`config.mk`:
```
export PLATFORM = asap7
export DESIGN_NAME = fetch_stage
export DESIGN_NICKNAME = d
export VERILOG_FILES = /design/src/rtl/fetch_stage.sv
export SDC_FILE = /design/constraint.sdc
export NUM_CORES = 1
export LEC_CHECK = 0
export ABC_CLOCK_PERIOD_IN_PS = 280
export BUFFER_PORTS_ARGS = -buffer_cell BUFx4_ASAP7_75t_R
export CAP_MARGIN = 5
export CORE_AREA = 1 1 13.2 25.4
export CORNER = BC
export CTS_BUF_LIST = BUFx8_ASAP7_75t_R
export DETAILED_ROUTE_END_ITERATION = 7
export DIE_AREA = 0 0 14.2 26.4
export PLACE_DENSITY_LB_ADDON = 0.15
export SYNTH_ARGS = -nofsm -noshare
export SYNTH_HDL_FRONTEND = slang
export SYNTH_SLANG_ARGS = --single-unit
```
`constraint.sdc`:
```
# times in ps, capacitances in fF
create_clock -name i_clk -period 280 [get_ports i_clk]
set_input_delay 70 -clock i_clk [delete_from_list [all_inputs] [get_ports i_clk]]
set_output_delay 70 -clock i_clk [all_outputs]
set_load 1 [all_outputs]
```
`src/rtl/fetch_stage.sv`:
```
// Instruction-fetch stage: PC register, imem request, IF/ID pipeline register,
// one-entry skid buffer and delayed-branch redirect handling.
module fetch_stage #(
  parameter logic [31:0] RESET_PC = 32'h0000_0000
) (
  input  logic        i_clk,
  input  logic        i_rst_n,
  input  logic        i_stall,
  input  logic        i_flush,
  input  logic [31:0] i_flush_pc,
  input  logic        i_id_is_branch,
  input  logic [31:0] i_id_next_pc,
  output logic        o_imem_req,
  output logic [31:0] o_imem_addr,
  input  logic [31:0] i_imem_rdata,
  input  logic        i_imem_ready,
  output logic [31:0] o_if_pc,
  output logic [31:0] o_if_instr,
  output logic        o_if_valid
);

  typedef enum logic [1:0] {BOOT, FETCH, HOLD} state_e;

  state_e      state_q, state_d;
  logic [31:0] pc_q, pc_d;
  logic [31:0] redir_pc_q, redir_pc_d;
  logic        redir_pending_q, redir_pending_d;
  logic [31:0] buf_pc_q, buf_pc_d;
  logic [31:0] buf_instr_q, buf_instr_d;
  logic [31:0] if_pc_q, if_pc_d;
  logic [31:0] if_instr_q, if_instr_d;
  logic        if_valid_q, if_valid_d;

  logic complete;
  logic branch_leaving;

  assign o_imem_req     = (state_q == FETCH);
  assign o_imem_addr    = pc_q;
  assign o_if_pc        = if_pc_q;
  assign o_if_instr     = if_instr_q;
  assign o_if_valid     = if_valid_q;
  assign complete       = o_imem_req && i_imem_ready;
  assign branch_leaving = !i_stall && if_valid_q && i_id_is_branch;

  always_comb begin
    state_d         = state_q;
    pc_d            = pc_q;
    redir_pc_d      = redir_pc_q;
    redir_pending_d = redir_pending_q;
    buf_pc_d        = buf_pc_q;
    buf_instr_d     = buf_instr_q;
    if_pc_d         = if_pc_q;
    if_instr_d      = if_instr_q;
    if_valid_d      = if_valid_q;

    case (state_q)
      BOOT: state_d = FETCH;
      FETCH: begin
        if (complete) begin
          // The completing fetch is the delay slot when a branch leaves ID now
          if (branch_leaving)       pc_d = i_id_next_pc;
          else if (redir_pending_q) pc_d = redir_pc_q;
          else                      pc_d = pc_q + 32'd4;
          redir_pending_d = 1'b0;
          if (!i_stall) begin
            if_pc_d    = pc_q;
            if_instr_d = i_imem_rdata;
            if_valid_d = 1'b1;
          end else begin
            buf_pc_d    = pc_q;
            buf_instr_d = i_imem_rdata;
            state_d     = HOLD;
          end
        end else begin
          if (branch_leaving) begin
            redir_pc_d      = i_id_next_pc;
            redir_pending_d = 1'b1;
          end
          if (!i_stall) if_valid_d = 1'b0;
        end
      end
      HOLD: begin
        if (branch_leaving) pc_d = i_id_next_pc;
        if (!i_stall) begin
          if_pc_d    = buf_pc_q;
          if_instr_d = buf_instr_q;
          if_valid_d = 1'b1;
          state_d    = FETCH;
        end
      end
      default: state_d = BOOT;
    endcase

    // Flush wins over stall, redirect and any same-cycle completion
    if (i_flush && state_q != BOOT) begin
      pc_d            = i_flush_pc;
      redir_pending_d = 1'b0;
      if_pc_d         = if_pc_q;
      if_instr_d      = if_instr_q;
      if_valid_d      = 1'b0;
      state_d         = FETCH;
    end
  end

  always_ff @(posedge i_clk or negedge i_rst_n) begin
    if (!i_rst_n) begin
      state_q         <= BOOT;
      pc_q            <= RESET_PC;
      redir_pc_q      <= 32'd0;
      redir_pending_q <= 1'b0;
      buf_pc_q        <= 32'd0;
      buf_instr_q     <= 32'd0;
      if_pc_q         <= 32'd0;
      if_instr_q      <= 32'd0;
      if_valid_q      <= 1'b0;
    end else begin
      state_q         <= state_d;
      pc_q            <= pc_d;
      redir_pc_q      <= redir_pc_d;
      redir_pending_q <= redir_pending_d;
      buf_pc_q        <= buf_pc_d;
      buf_instr_q     <= buf_instr_d;
      if_pc_q         <= if_pc_d;
      if_instr_q      <= if_instr_d;
      if_valid_q      <= if_valid_d;
    end
  end

endmodule

```
* Word-level counts from Yosys, hierarchy flattened *
Index checks and enable logic that the tools add are counted.

word-level totals
  flip-flop bits (word level) = 196

operators by class
  add/subtract/negate cells = 1
  equal/unequal tests = 10
  multiplexer cells = 28
  bitwise logic cells = 2
  reductions and logical operators = 18

operator list
  cell                                                                   count
  32-bit 2-to-1 mux                                                      11
  32-bit case mux with 2 select lines                                    3
  32-bit by 3-bit adder with 32-bit output, second input constant        1
  3-bit AND reduction                                                    4
  1-bit 2-to-1 mux                                                       8
  2-bit 2-to-1 mux                                                       4
  3-bit != test, second input constant                                   2
  2-bit case mux with 3 select lines                                     1
  2-bit nonzero test                                                     3
  3-bit nonzero test                                                     2
  5-bit AND reduction                                                    1
  1-bit logical AND                                                      4
  2-bit != test, second input constant                                   2
  4-bit by 2-bit != test with 1-bit output, second input constant        1
  2-bit AND reduction                                                    2
  3-bit by 1-bit != test with 1-bit output, second input constant        1
  3-bit by 2-bit != test with 1-bit output, second input constant        1
  2-bit by 1-bit equality test with 1-bit output, second input constant  1
  2-bit equality test, second input constant                             1
  2-bit zero test                                                        1
  2-bit by 1-bit != test with 1-bit output, second input constant        1
  1-bit inverter                                                         2
  1-bit case mux with 2 select lines                                     1
  1-bit zero test                                                        1

* Depth between registers and ports, before layout *
Gate-level depths: netlist of the first run.

  depth in word-level cells = 7
  gate-level depth with buffers = 9

* Worst setup path before layout of the first run *
OpenSTA, ideal clock, no wires.

  path type = input to register
  from = input i_id_is_branch
  to = register redir_pc_q[18]
  library setup time = 14.7 ps
  arrival = 225.0 ps
  data required time = 265.3 ps
  slack = 40.3 ps
  stages on the path = 8
  path buffers = 3
  cell sequence = INVx1 OR3x1 BUFx2 OR4x1 BUFx2 BUFx2 NAND2x1 OA21x2

between the ends
  word-level cells in the longest chain between the ends = 2

RTL lines
  item                                  RTL line  RTL
  start, declared                       11        input logic i_id_is_branch,
  1-bit logical AND                     43        assign branch_leaving = !i_stall && if_valid_q && i_id_is_branch;
  3-bit AND reduction (no source line)  -
  end signal, assigned                  119       redir_pc_q <= redir_pc_d;
  end, declared                         26        logic [31:0] redir_pc_q, redir_pc_d;

Every way passes these cells.
A chain may end at the register's enable or synchronous reset.

* Worst setup path in the final report of the first run *
  from = register state_q[0]
  to = register pc_q[19], in the netlist o_imem_addr[19]

between the ends
  word-level cells in the longest chain between the ends = 4
  elaborated cells between the ends (all ways) = 11
  those cells by class = eq/ne (4); mux (2); reduce/logical (5)

RTL lines
  item                                                                                         RTL line    RTL
  start, declared                                                                              24          state_e state_q, state_d;
  start signal, assigned                                                                       117         state_q <= state_d;
  2-bit by 1-bit equality test with 1-bit output / 2-bit nonzero test (equally long branches)  37, 56, 95
  1-bit logical AND (on tied branches)                                                         42, 95
  3-bit by 1-bit != test with 1-bit output (no source line) (tied with other cells)            -
  3-bit AND reduction (no source line)                                                         -
  end signal, assigned                                                                         118         pc_q <= pc_d;
  end, declared                                                                                25          logic [31:0] pc_q, pc_d;

Several ways; a longest one is shown, not always the timed one.

==> metrics.cfg, run 1 <==
[clock_network]
cts_root_buf=BUFx8
numCtsBuffers=17
clkLatencyLatePin_ps=51
path_clk_slew_ps=15
postCtsSetupBuffers=0
htreeDepth=4
cts_tree=built
ctsResizeCount=0
clockBufferDepth=2
clock_sinks=196
cts_hold_buffers=0

[pwr]
intPower_uw=2470
swShare_pct=31.7
p_per_area_nw_per_um2=18600
p_sw_uw=1150
p_clk_share_pct=19.5
ir_worst_vdd_uv=5880
power_frac_comb_pct=38.2
power_leakage_uw=0.0968
p_seq_share_pct=42.2

[sta]
period_share_pct=89.5
tightest_slew_ps=99.2
finalSetupViolCount=0
clock-skew-final_ps=4.31
finalHoldViolations=0
setup_tns_ps=0
max_freq_mhz=3990
rsz0062_at_grt=false
slew_viol_final=0
worst_slew_margin_rel_pct=69.0
min_period_ps=250

[worst_setup_path]
reg2reg_depth=7
required_ps=315
crit_path_start_kind=register
r2r-start=state_q[0]$_DFFE_PN0P_
critPathLaunch=state_q[0]$_DFFE_PN0P_
path_class=register to register
crit_arrival_ps=286
worstReg2RegEnd=o_imem_addr[19]$_DFFE_PN0P_
cp-end-kind=register
cp_max_fo=27
r2r_setup_slack_ps=30

[route]
avgRoutedWirePerCell_um=2.22
first_iter_violations=278
wl_um=3760
num_vias=12300
wl_m3_um=1850
drc=0
dr.pass1.iters=5
wl_m4_um=506
highest_layer=M5
m2_length_um=1300
viasPerCell=7.30
detail-route-antenna-nets=0

[synth]
synth_seq_area_share_pct=46.6
yosysTopAreaCell=DFFASRHQNx1
synth-seq-cells=196
ys_top_cells_by_area=DFFASRHQNx1, AO21x1, OA211x2
synth_top_area_share_pct=46.6
syn-instance-count=1136
avgSynthCellArea_um2=0.140
ys_warn_count=1
yosysUniqueCellTypes=36
async_reset_ff_share_pct=100
synthesis.area_um2=160
ys_dominant_reg_cell=DFFASRHQNx1

[finish]
finalNonFillerCells=1690
n_antenna_cell=0
synthToLayoutAreaGrowth_pct=22.5
fin_nets=1602
drive_above_1_share_pct=32.7
fill_cells=1637

[floorplan]
start_util_pct=54.0
core_um2=295
die_h_um=26.4
fp-row-count=90
ios=200
fp.dieW_um=14.2
dieArea_um2=375

[placement]
place_congestion=0.596
dp_hpwl_um=2760
port_buffers=199
dp_cells=1661

[grt]
first_global_vias=11100
overflow=0
grt_usage_pct=12.2
grt_pass1_wl_um=5860
grt_max_degree=49

[hold_path]
min_path_type=primary input to async pin

[run_status]
status=finished, final reports clean

[flow_run]
drv_cap=0

==> worst max-delay path, stage by stage, from the launching register on <==
cell and delay (ps):
DFFASRHQNx1 67, BUFx3 30, AOI211x1 13, OR2x2 20
AO21x1 15, BUFx3 30, AO221x1 25, OA222x2 25
==> cell families (layout without fill, tap and decap cells) <==
| logic type | Yosys count | after routing | share of synthesized area (%) |
|---|---|---|---|
| AO/OA/AOI/OAI | 443 | 443 | 30.1 |
| XOR/XNOR | 5 | 5 | 0.503 |
| buffers and inverters | 249 | 428 | 8.90 |
| flip-flops | 196 | 196 | 46.6 |
| other | 1 | 196 | 0.0274 |
| AND/OR/NAND/NOR | 242 | 242 | 13.9 |
==> cells in the mapped netlist (all sizes together), types with 9 or more instances <==
| library cell | number |
|---|---|
| OA21 | 77 |
| AO221 | 22 |
| BUF | 99 |
| OA211 | 93 |
| NAND2 | 87 |
| OR4 | 25 |
| AND4 | 9 |
| NOR2 | 49 |
| INV | 150 |
| AO21 | 165 |
| OR2 | 10 |
| AND3 | 12 |
| AND2 | 16 |
| AOI21 | 36 |
| OAI21 | 16 |
| OR3 | 23 |
| DFFASRHQN | 196 |
==> worst max path at each step <==
stage / endpoint / depth (start not counted)
3_5_place_dp: o_imem_addr[19]$_DFFE_PN0P_ / 7
5_1_grt: o_imem_addr[19]$_DFFE_PN0P_ / 7
6_report: o_imem_addr[19]$_DFFE_PN0P_ / 7
3_3_place_gp: o_imem_addr[19]$_DFFE_PN0P_ / 7
4_1_cts: o_imem_req / 3
2_1_floorplan: redir_pc_q[18]$_DFFE_PN0P_ / 8
==> state kept, by name (all words and copies together) (netlist names) <==
| name | flops |
|---|---|
| o_if_pc | 32 |
| redir_pc_q | 32 |
| o_imem_addr | 32 |
| buf_instr_q | 32 |
| o_if_instr | 32 |
| state_q | 2 |
| o_if_valid | 1 |
| redir_pending_q | 1 |
| buf_pc_q | 32 |
==> placed cells by master (no fill, tap or decap), types with 12 or more instances in the layout <==
cell,instances
BUFx4,199
DFFASRHQNx1,196
TIEHIx1,196
AO21x1,165
INVx1,151
OA211x2,93
NAND2x1,86
OA21x2,77
NOR2x1,49
BUFx3,37
AOI21x1,36
OR4x1,24
OR3x1,23
AO221x1,21
BUFx8,20
AND2x2,16
OAI21x1,16
BUFx6f,13
AND3x1,12
==> area by class of cell <==
class / count / area [µm²] / share of cell area, %
clock buffer: 20 / 3.50 / 1.79
clock inverter: 9 / 0.700 / 0.358
inverter: 150 / 6.56 / 3.36
multi-input combinational: 690 / 71.0 / 36.4
sequential: 196 / 74.3 / 38.0
tap: 180 / 5.25 / 2.69
tie: 196 / 8.57 / 4.39
timing repair buffer: 249 / 25.4 / 13.0
==> power by group through the flow <==
stage / Sequential (µW) / Clock (µW) / Combinational [µW]
finish: 1530 / 708 / 1390
floorplan: 1530 / 0 / 950
global placement: 1550 / 0 / 1370
detailed placement: 1550 / 0 / 1380
CTS: 1530 / 715 / 1390
global route: 1550 / 739 / 1450
==> per-stage QoR <==
| step | hold WS (ps) | power (µW) | worst slack (ps) | instance area (µm²) | util [%] |
|---|---|---|---|---|---|
| 4_1_cts | 29.1 | 3630 | 32.4 | 195 | 66.2 |
| 3_3_place_gp | 39.1 | 2920 | 33.8 | 191 | 64.7 |
| 5_1_grt | 25.9 | 3730 | 21.6 | 195 | 66.2 |
| 3_5_place_dp | 39.5 | 2940 | 32.9 | 191 | 64.7 |
| 6_report | 31.1 | 3630 | 29.5 | 195 | 66.2 |
| 2_1_floorplan | 38.0 | 2480 | 40.3 | 168 | - |
==> metal layers <==
layer  GRT usage (%)  vias up
M1                 -     4453
M2              29.6     6779
M3              24.2      993
M4              3.77      107
M5              2.86        0
M6                 0        0
M7                 0        -
No activity file was read; power rests on OpenSTA's default activity.
==> inputs of run 2 (changes only) <==
--- a/config.mk
+++ b/config.mk
@@ -10,3 +10,3 @@
 export CAP_MARGIN = 5
-export CORE_AREA = 1 1 13.2 25.4
+export CORE_AREA = 1 1 16.8 18.6
 export CORNER = BC
@@ -14,3 +14,3 @@
 export DETAILED_ROUTE_END_ITERATION = 7
-export DIE_AREA = 0 0 14.2 26.4
+export DIE_AREA = 0 0 17.8 19.6
 export PLACE_DENSITY_LB_ADDON = 0.15
==> constraint.sdc (replaced) <==
# times in ps, capacitances in fF
create_clock -name i_clk -period 280 [get_ports i_clk]
set_input_delay 56 -clock i_clk [delete_from_list [all_inputs] [get_ports i_clk]]
set_output_delay 56 -clock i_clk [all_outputs]
set_load 1 [all_outputs]
==> run 2 against run 1 <==
  * Clock-buffer cell count unchanged
  * Sequential share of layout area increased by 0.38 points
  * Clock skew increased by 0.39 ps
  * Die area decreased by 6.9%
  * Highest routed layer is now M6
==> metrics.cfg, run 2 (same netlist as run 1, synthesis figures left out) <==
[run_status]
status=finished, final reports clean

[worst_setup_path]
path_class=register to register
crit_arrival_ps=305
crit_path_cell_trace=INVx1 > NAND2x2 > BUFx24 > NAND2x1 > OA211x2 > AOI21x1
slowest_stage=DFFASRHQNx1
cp-end-kind=register
cp_max_fo=63
required_ps=314
slowest_delay_ps=60
crit_path_start_kind=register

[placement]
dp_hpwl_um=2600
port_buffers=199
place_congestion=0.608
dpl_cell_area_um2=189

[clock_network]
cts_hold_buffers=0
clockBufferDepth=2
ctsResizeCount=0
numCtsBuffers=17
clkLatencyLatePin_ps=50
cts_tree=built
path_clk_slew_ps=17
postCtsSetupBuffers=0
cts_root_buf=BUFx8
clock_sinks=196
htreeDepth=4

[route]
viasPerCell=7.52
avgRoutedWirePerCell_um=2.18
dr.pass1.iters=4
first_iter_violations=349
drc=0
num_vias=12300
detail-route-antenna-nets=0
wl_um=3550

[floorplan]
fp.dieW_um=17.8
dieArea_um2=349
ios=200
start_util_pct=58.5
core_um2=272
die_h_um=19.6
fp-row-count=64

[sta]
period_share_pct=96.9
rsz0062_at_grt=false
clock-skew-final_ps=4.70
finalSetupViolCount=0
finalHoldViolations=0
worst_slew_margin_rel_pct=56.9
min_period_ps=271
tightest_slew_ps=138
max_freq_mhz=3690
slew_viol_final=0
setup_tns_ps=0

[grt]
first_global_vias=10900
grt_usage_pct=12.3
grt_pass1_wl_um=5630
overflow=0
grt_max_degree=65

[pwr]
ir_worst_vdd_uv=6450
finalPower_uw=3640
p_per_area_nw_per_um2=18800
power_leakage_uw=0.0965

[finish]
multi_input_area_um2=71.0
fill_cells=1470
stdcell_area_um2=193
mostFrequentLayoutCell=BUFx4
seqCellArea_um2=74.3
synthToLayoutAreaGrowth_pct=21.3
n_antenna_cell=0
fin_nets=1592
layout_common_cells=BUFx4, DFFASRHQNx1, TIEHIx1, AO21x1, INVx1
drive_above_1_share_pct=32.3

[flow_run]
drv_cap=0

[hold_path]
min_path_type=primary input to async pin

-- run 2: cell type report --
type	instances	area share, %
clock inverter	12	0.498
tap	128	1.93
timing repair buffer	239	12.8
sequential	196	38.4
inverter	150	3.39
tie	196	4.43
multi-input combinational	690	36.7
clock buffer	20	1.81
-- run 2: worst max-delay path: cells and delay by family (launching register included) --
kind | cells | cell delay, ps
compound gates | 2 | 41
flops | 1 | 60
simple gates | 2 | 50
buf+inv | 2 | 62
-- run 2: metal layers --
metal	GRT usage (%)	vias up	wire length [µm]
M7	0	-	0
M6	0	0	1
M5	3.19	2	125
M4	3.66	133	515
M3	23.6	1088	1690
M2	30.1	6613	1220
M1	-	4436	-
-- run 2: worst paths after layout --
path                                            start                    endpoint  slack, ps  cells after the start
setup reg to reg               state_q[1]$_DFFE_PN0P_  o_if_instr[22]$_DFFE_PN0P_          9                      6
min in group i_clk                    i_imem_rdata[5]  buf_instr_q[5]$_DFFE_PN0P_         22                      2
hold reg to reg            o_if_instr[29]$_DFFE_PN0P_  o_if_instr[29]$_DFFE_PN0P_         39                      1
max in group asynchronous                     i_rst_n  o_imem_addr[6]$_DFFE_PN0P_        176                      2
hold / removal                                i_rst_n  redir_pc_q[26]$_DFFE_PN0P_         13                      1
setup / recovery               state_q[1]$_DFFE_PN0P_  o_if_instr[22]$_DFFE_PN0P_          9                      6
-- run 2: where the power goes --
group	switching (µW)	internal, µW	total, µW	leakage (µW)
clock	385	346	731	0.00373
combinational	586	786	1370	0.0693
sequential	194	1340	1540	0.0235
-- run 2: metrics by stage --
step	setup slack (ps)	instances	hold WS (ps)	util (%)
after floorplan	54.0	1331	38.0	-
after global placement	34.0	1599	39.1	69.3
after detailed placement	31.6	1599	39.4	69.3
after CTS	28.0	1631	18.1	71.0
after global routing	12.3	1631	16.5	71.0
final	8.75	1631	12.9	71.0
==> inputs of run 3 (changes only) <==
ABC_AREA = 1   (was unset)
CORE_AREA = 1 1 17.1 18.9   (was 1 1 16.8 18.6)
DIE_AREA = 0 0 18.1 19.9   (was 0 0 17.8 19.6)
==> run 3 against run 2 <==
  * Critical path type unchanged
  * Clock-buffer cell count down 1
  * Register-to-register slack better by 19 ps
  * First-iteration DRC count fell by 48%
  * Synthesized cell count is 7.2% higher
  * Cell area grew 3.9%
==> metrics.cfg, run 3 <==
[sta]
rsz0062_at_grt=false
slew_viol_final=0
clock-skew-final_ps=4.55
finalHoldViolations=0
tightest_slew_ps=148
worst_slew_margin_rel_pct=53.8
max_freq_mhz=3970
setup_tns_ps=0
min_period_ps=252
period_share_pct=90.0
finalSetupViolCount=0

[finish]
n_antenna_cell=0
fill_cells=1568
mostFrequentLayoutCell=NOR2x1
drive_above_1_share_pct=24.3
layout_common_cells=NOR2x1, BUFx4, AO21x1, DFFASRHQNx1, TIEHIx1
stdcell_area_um2=201
fin_nets=1689
synthToLayoutAreaGrowth_pct=21.8

[route]
wl_um=3320
dr.pass1.iters=3
avgRoutedWirePerCell_um=1.92
num_vias=11700
detail-route-antenna-nets=0
viasPerCell=6.78
first_iter_violations=183
drc=0

[clock_network]
cts_hold_buffers=0
clockBufferDepth=2
clock_sinks=196
numCtsBuffers=17
cts_root_buf=BUFx8
clkLatencyLatePin_ps=50
htreeDepth=4
cts_tree=built
path_clk_slew_ps=18
postCtsSetupBuffers=0
ctsResizeCount=0

[floorplan]
start_util_pct=57.8
core_um2=286
dieArea_um2=360
die_h_um=19.9
ios=200
fp.dieW_um=18.1
fp-row-count=66

[worst_setup_path]
critPathLaunch=state_q[1]$_DFFE_PN0P_
worstReg2RegEnd=o_imem_addr[30]$_DFFE_PN0P_
r2r_setup_slack_ps=28
reg2reg_depth=7
r2r-start=state_q[1]$_DFFE_PN0P_
required_ps=314
cp_max_fo=35
path_class=register to register
crit_path_start_kind=register
crit_arrival_ps=285
cp-end-kind=register

[pwr]
p_per_area_nw_per_um2=31000
ir_worst_vdd_uv=11600
power_leakage_uw=0.0988

[grt]
grt_pass1_wl_um=5380
grt_usage_pct=11.4
grt_max_degree=86
first_global_vias=10700
overflow=0

[placement]
place_congestion=0.605
dpl_cell_area_um2=196
port_buffers=199
dp_hpwl_um=2560

[synth]
synth_top_area_share_pct=45.0
synth_seq_area_share_pct=45.0
synth_common_cells=NOR2x1, AO21x1, DFFASRHQNx1, NAND2x1, INVx1
synthesis.area_um2=165
syn-instance-count=1218
ys_dominant_reg_cell=DFFASRHQNx1
ys_warn_count=1
ys_top_cells_by_area=DFFASRHQNx1, NOR2x1, AO21x1
yosysMostFrequentCell=NOR2x1
async_reset_ff_share_pct=100
avgSynthCellArea_um2=0.136
yosysTopAreaCell=DFFASRHQNx1
yosysUniqueCellTypes=29
synth-seq-cells=196

[flow_run]
drv_cap=0

[hold_path]
min_path_type=primary input to async pin

[run_status]
status=finished, final reports clean

run 3: cell count changes after synthesis, sizes merged, moves of 9 or more:
cell,before,now
AND4,9,0
AO21,165,196
AO221,22,1
AOI21,36,65
BUF,99,76
INV,150,117
NAND2,87,157
NOR2,49,211
OA21,77,87
OA211,93,3
OAI21,16,69
OR3,23,0
OR4,25,0
run 3: cells by family (layout without fill, tap and decap cells):
logic type      after synthesis  after routing  synth area share, %
buf+inv                     193            379                 6.76
compound gates              428            428                 26.2
xor+xnor                      4              4                0.389
simple gates                396            396                 21.6
other cells                   1            196               0.0265
flops                       196            196                 45.0
run 3: area by class of cell:
type	count	area, µm²	area share, %
clock buffer	19	3.32	1.65
tap	132	3.85	1.92
sequential	196	74.3	37.0
clock inverter	12	1.40	0.696
multi-input combinational	828	79.8	39.7
inverter	117	5.28	2.63
tie	196	8.57	4.27
timing repair buffer	231	24.5	12.2
run 3: how the worst max path moves through the flow:
| stage | endpoint |
|---|---|
| 2_1_floorplan | o_imem_addr[5]$_DFFE_PN0P_ |
| 3_3_place_gp | o_imem_addr[22]$_DFFE_PN0P_ |
| 3_5_place_dp | o_imem_addr[22]$_DFFE_PN0P_ |
| 4_1_cts | o_imem_addr[6]$_DFFE_PN0P_ |
| 5_1_grt | o_imem_addr[15]$_DFFE_PN0P_ |
| 6_report | o_imem_addr[30]$_DFFE_PN0P_ |
run 3: critical path, stage by stage (launching register included):
cell         delay (ps)
DFFASRHQNx1          62
NAND2x1              29
NAND2x1              23
AND3x1               23
NOR2x2               12
BUFx6f               26
OAI21x1              20
OAI21x1              13
run 3: stage by stage:
stage          power [µW]  util [%]  cells  hold slack (ps)  setup slack (ps)
4_1_cts              6250      70.3   1731             16.3              37.9
3_5_place_dp         5540      68.7   1700             47.1              42.2
3_3_place_gp         5500      68.7   1700             47.6              44.4
5_1_grt              6450      70.3   1731             14.4              28.9
2_1_floorplan        4720         -   1413             39.1              72.8
6_report             6240      70.3   1731             16.0              28.1
run 3: per-layer routing:
metal  wire [µm]  track usage, %  vias up
M4           410            2.82      108
M2          1230            28.7     6361
M6             0               0        0
M5           112            2.75        0
M1             -               -     4469
M7             0               0        -
M3          1560            21.9      801
run 3: where the power goes:
part           leakage, µW  switching (µW)  internal, µW  total [µW]
sequential          0.0229             495          1790        2280
combinational       0.0723            1580          1660        3240
clock              0.00360             385           331         716
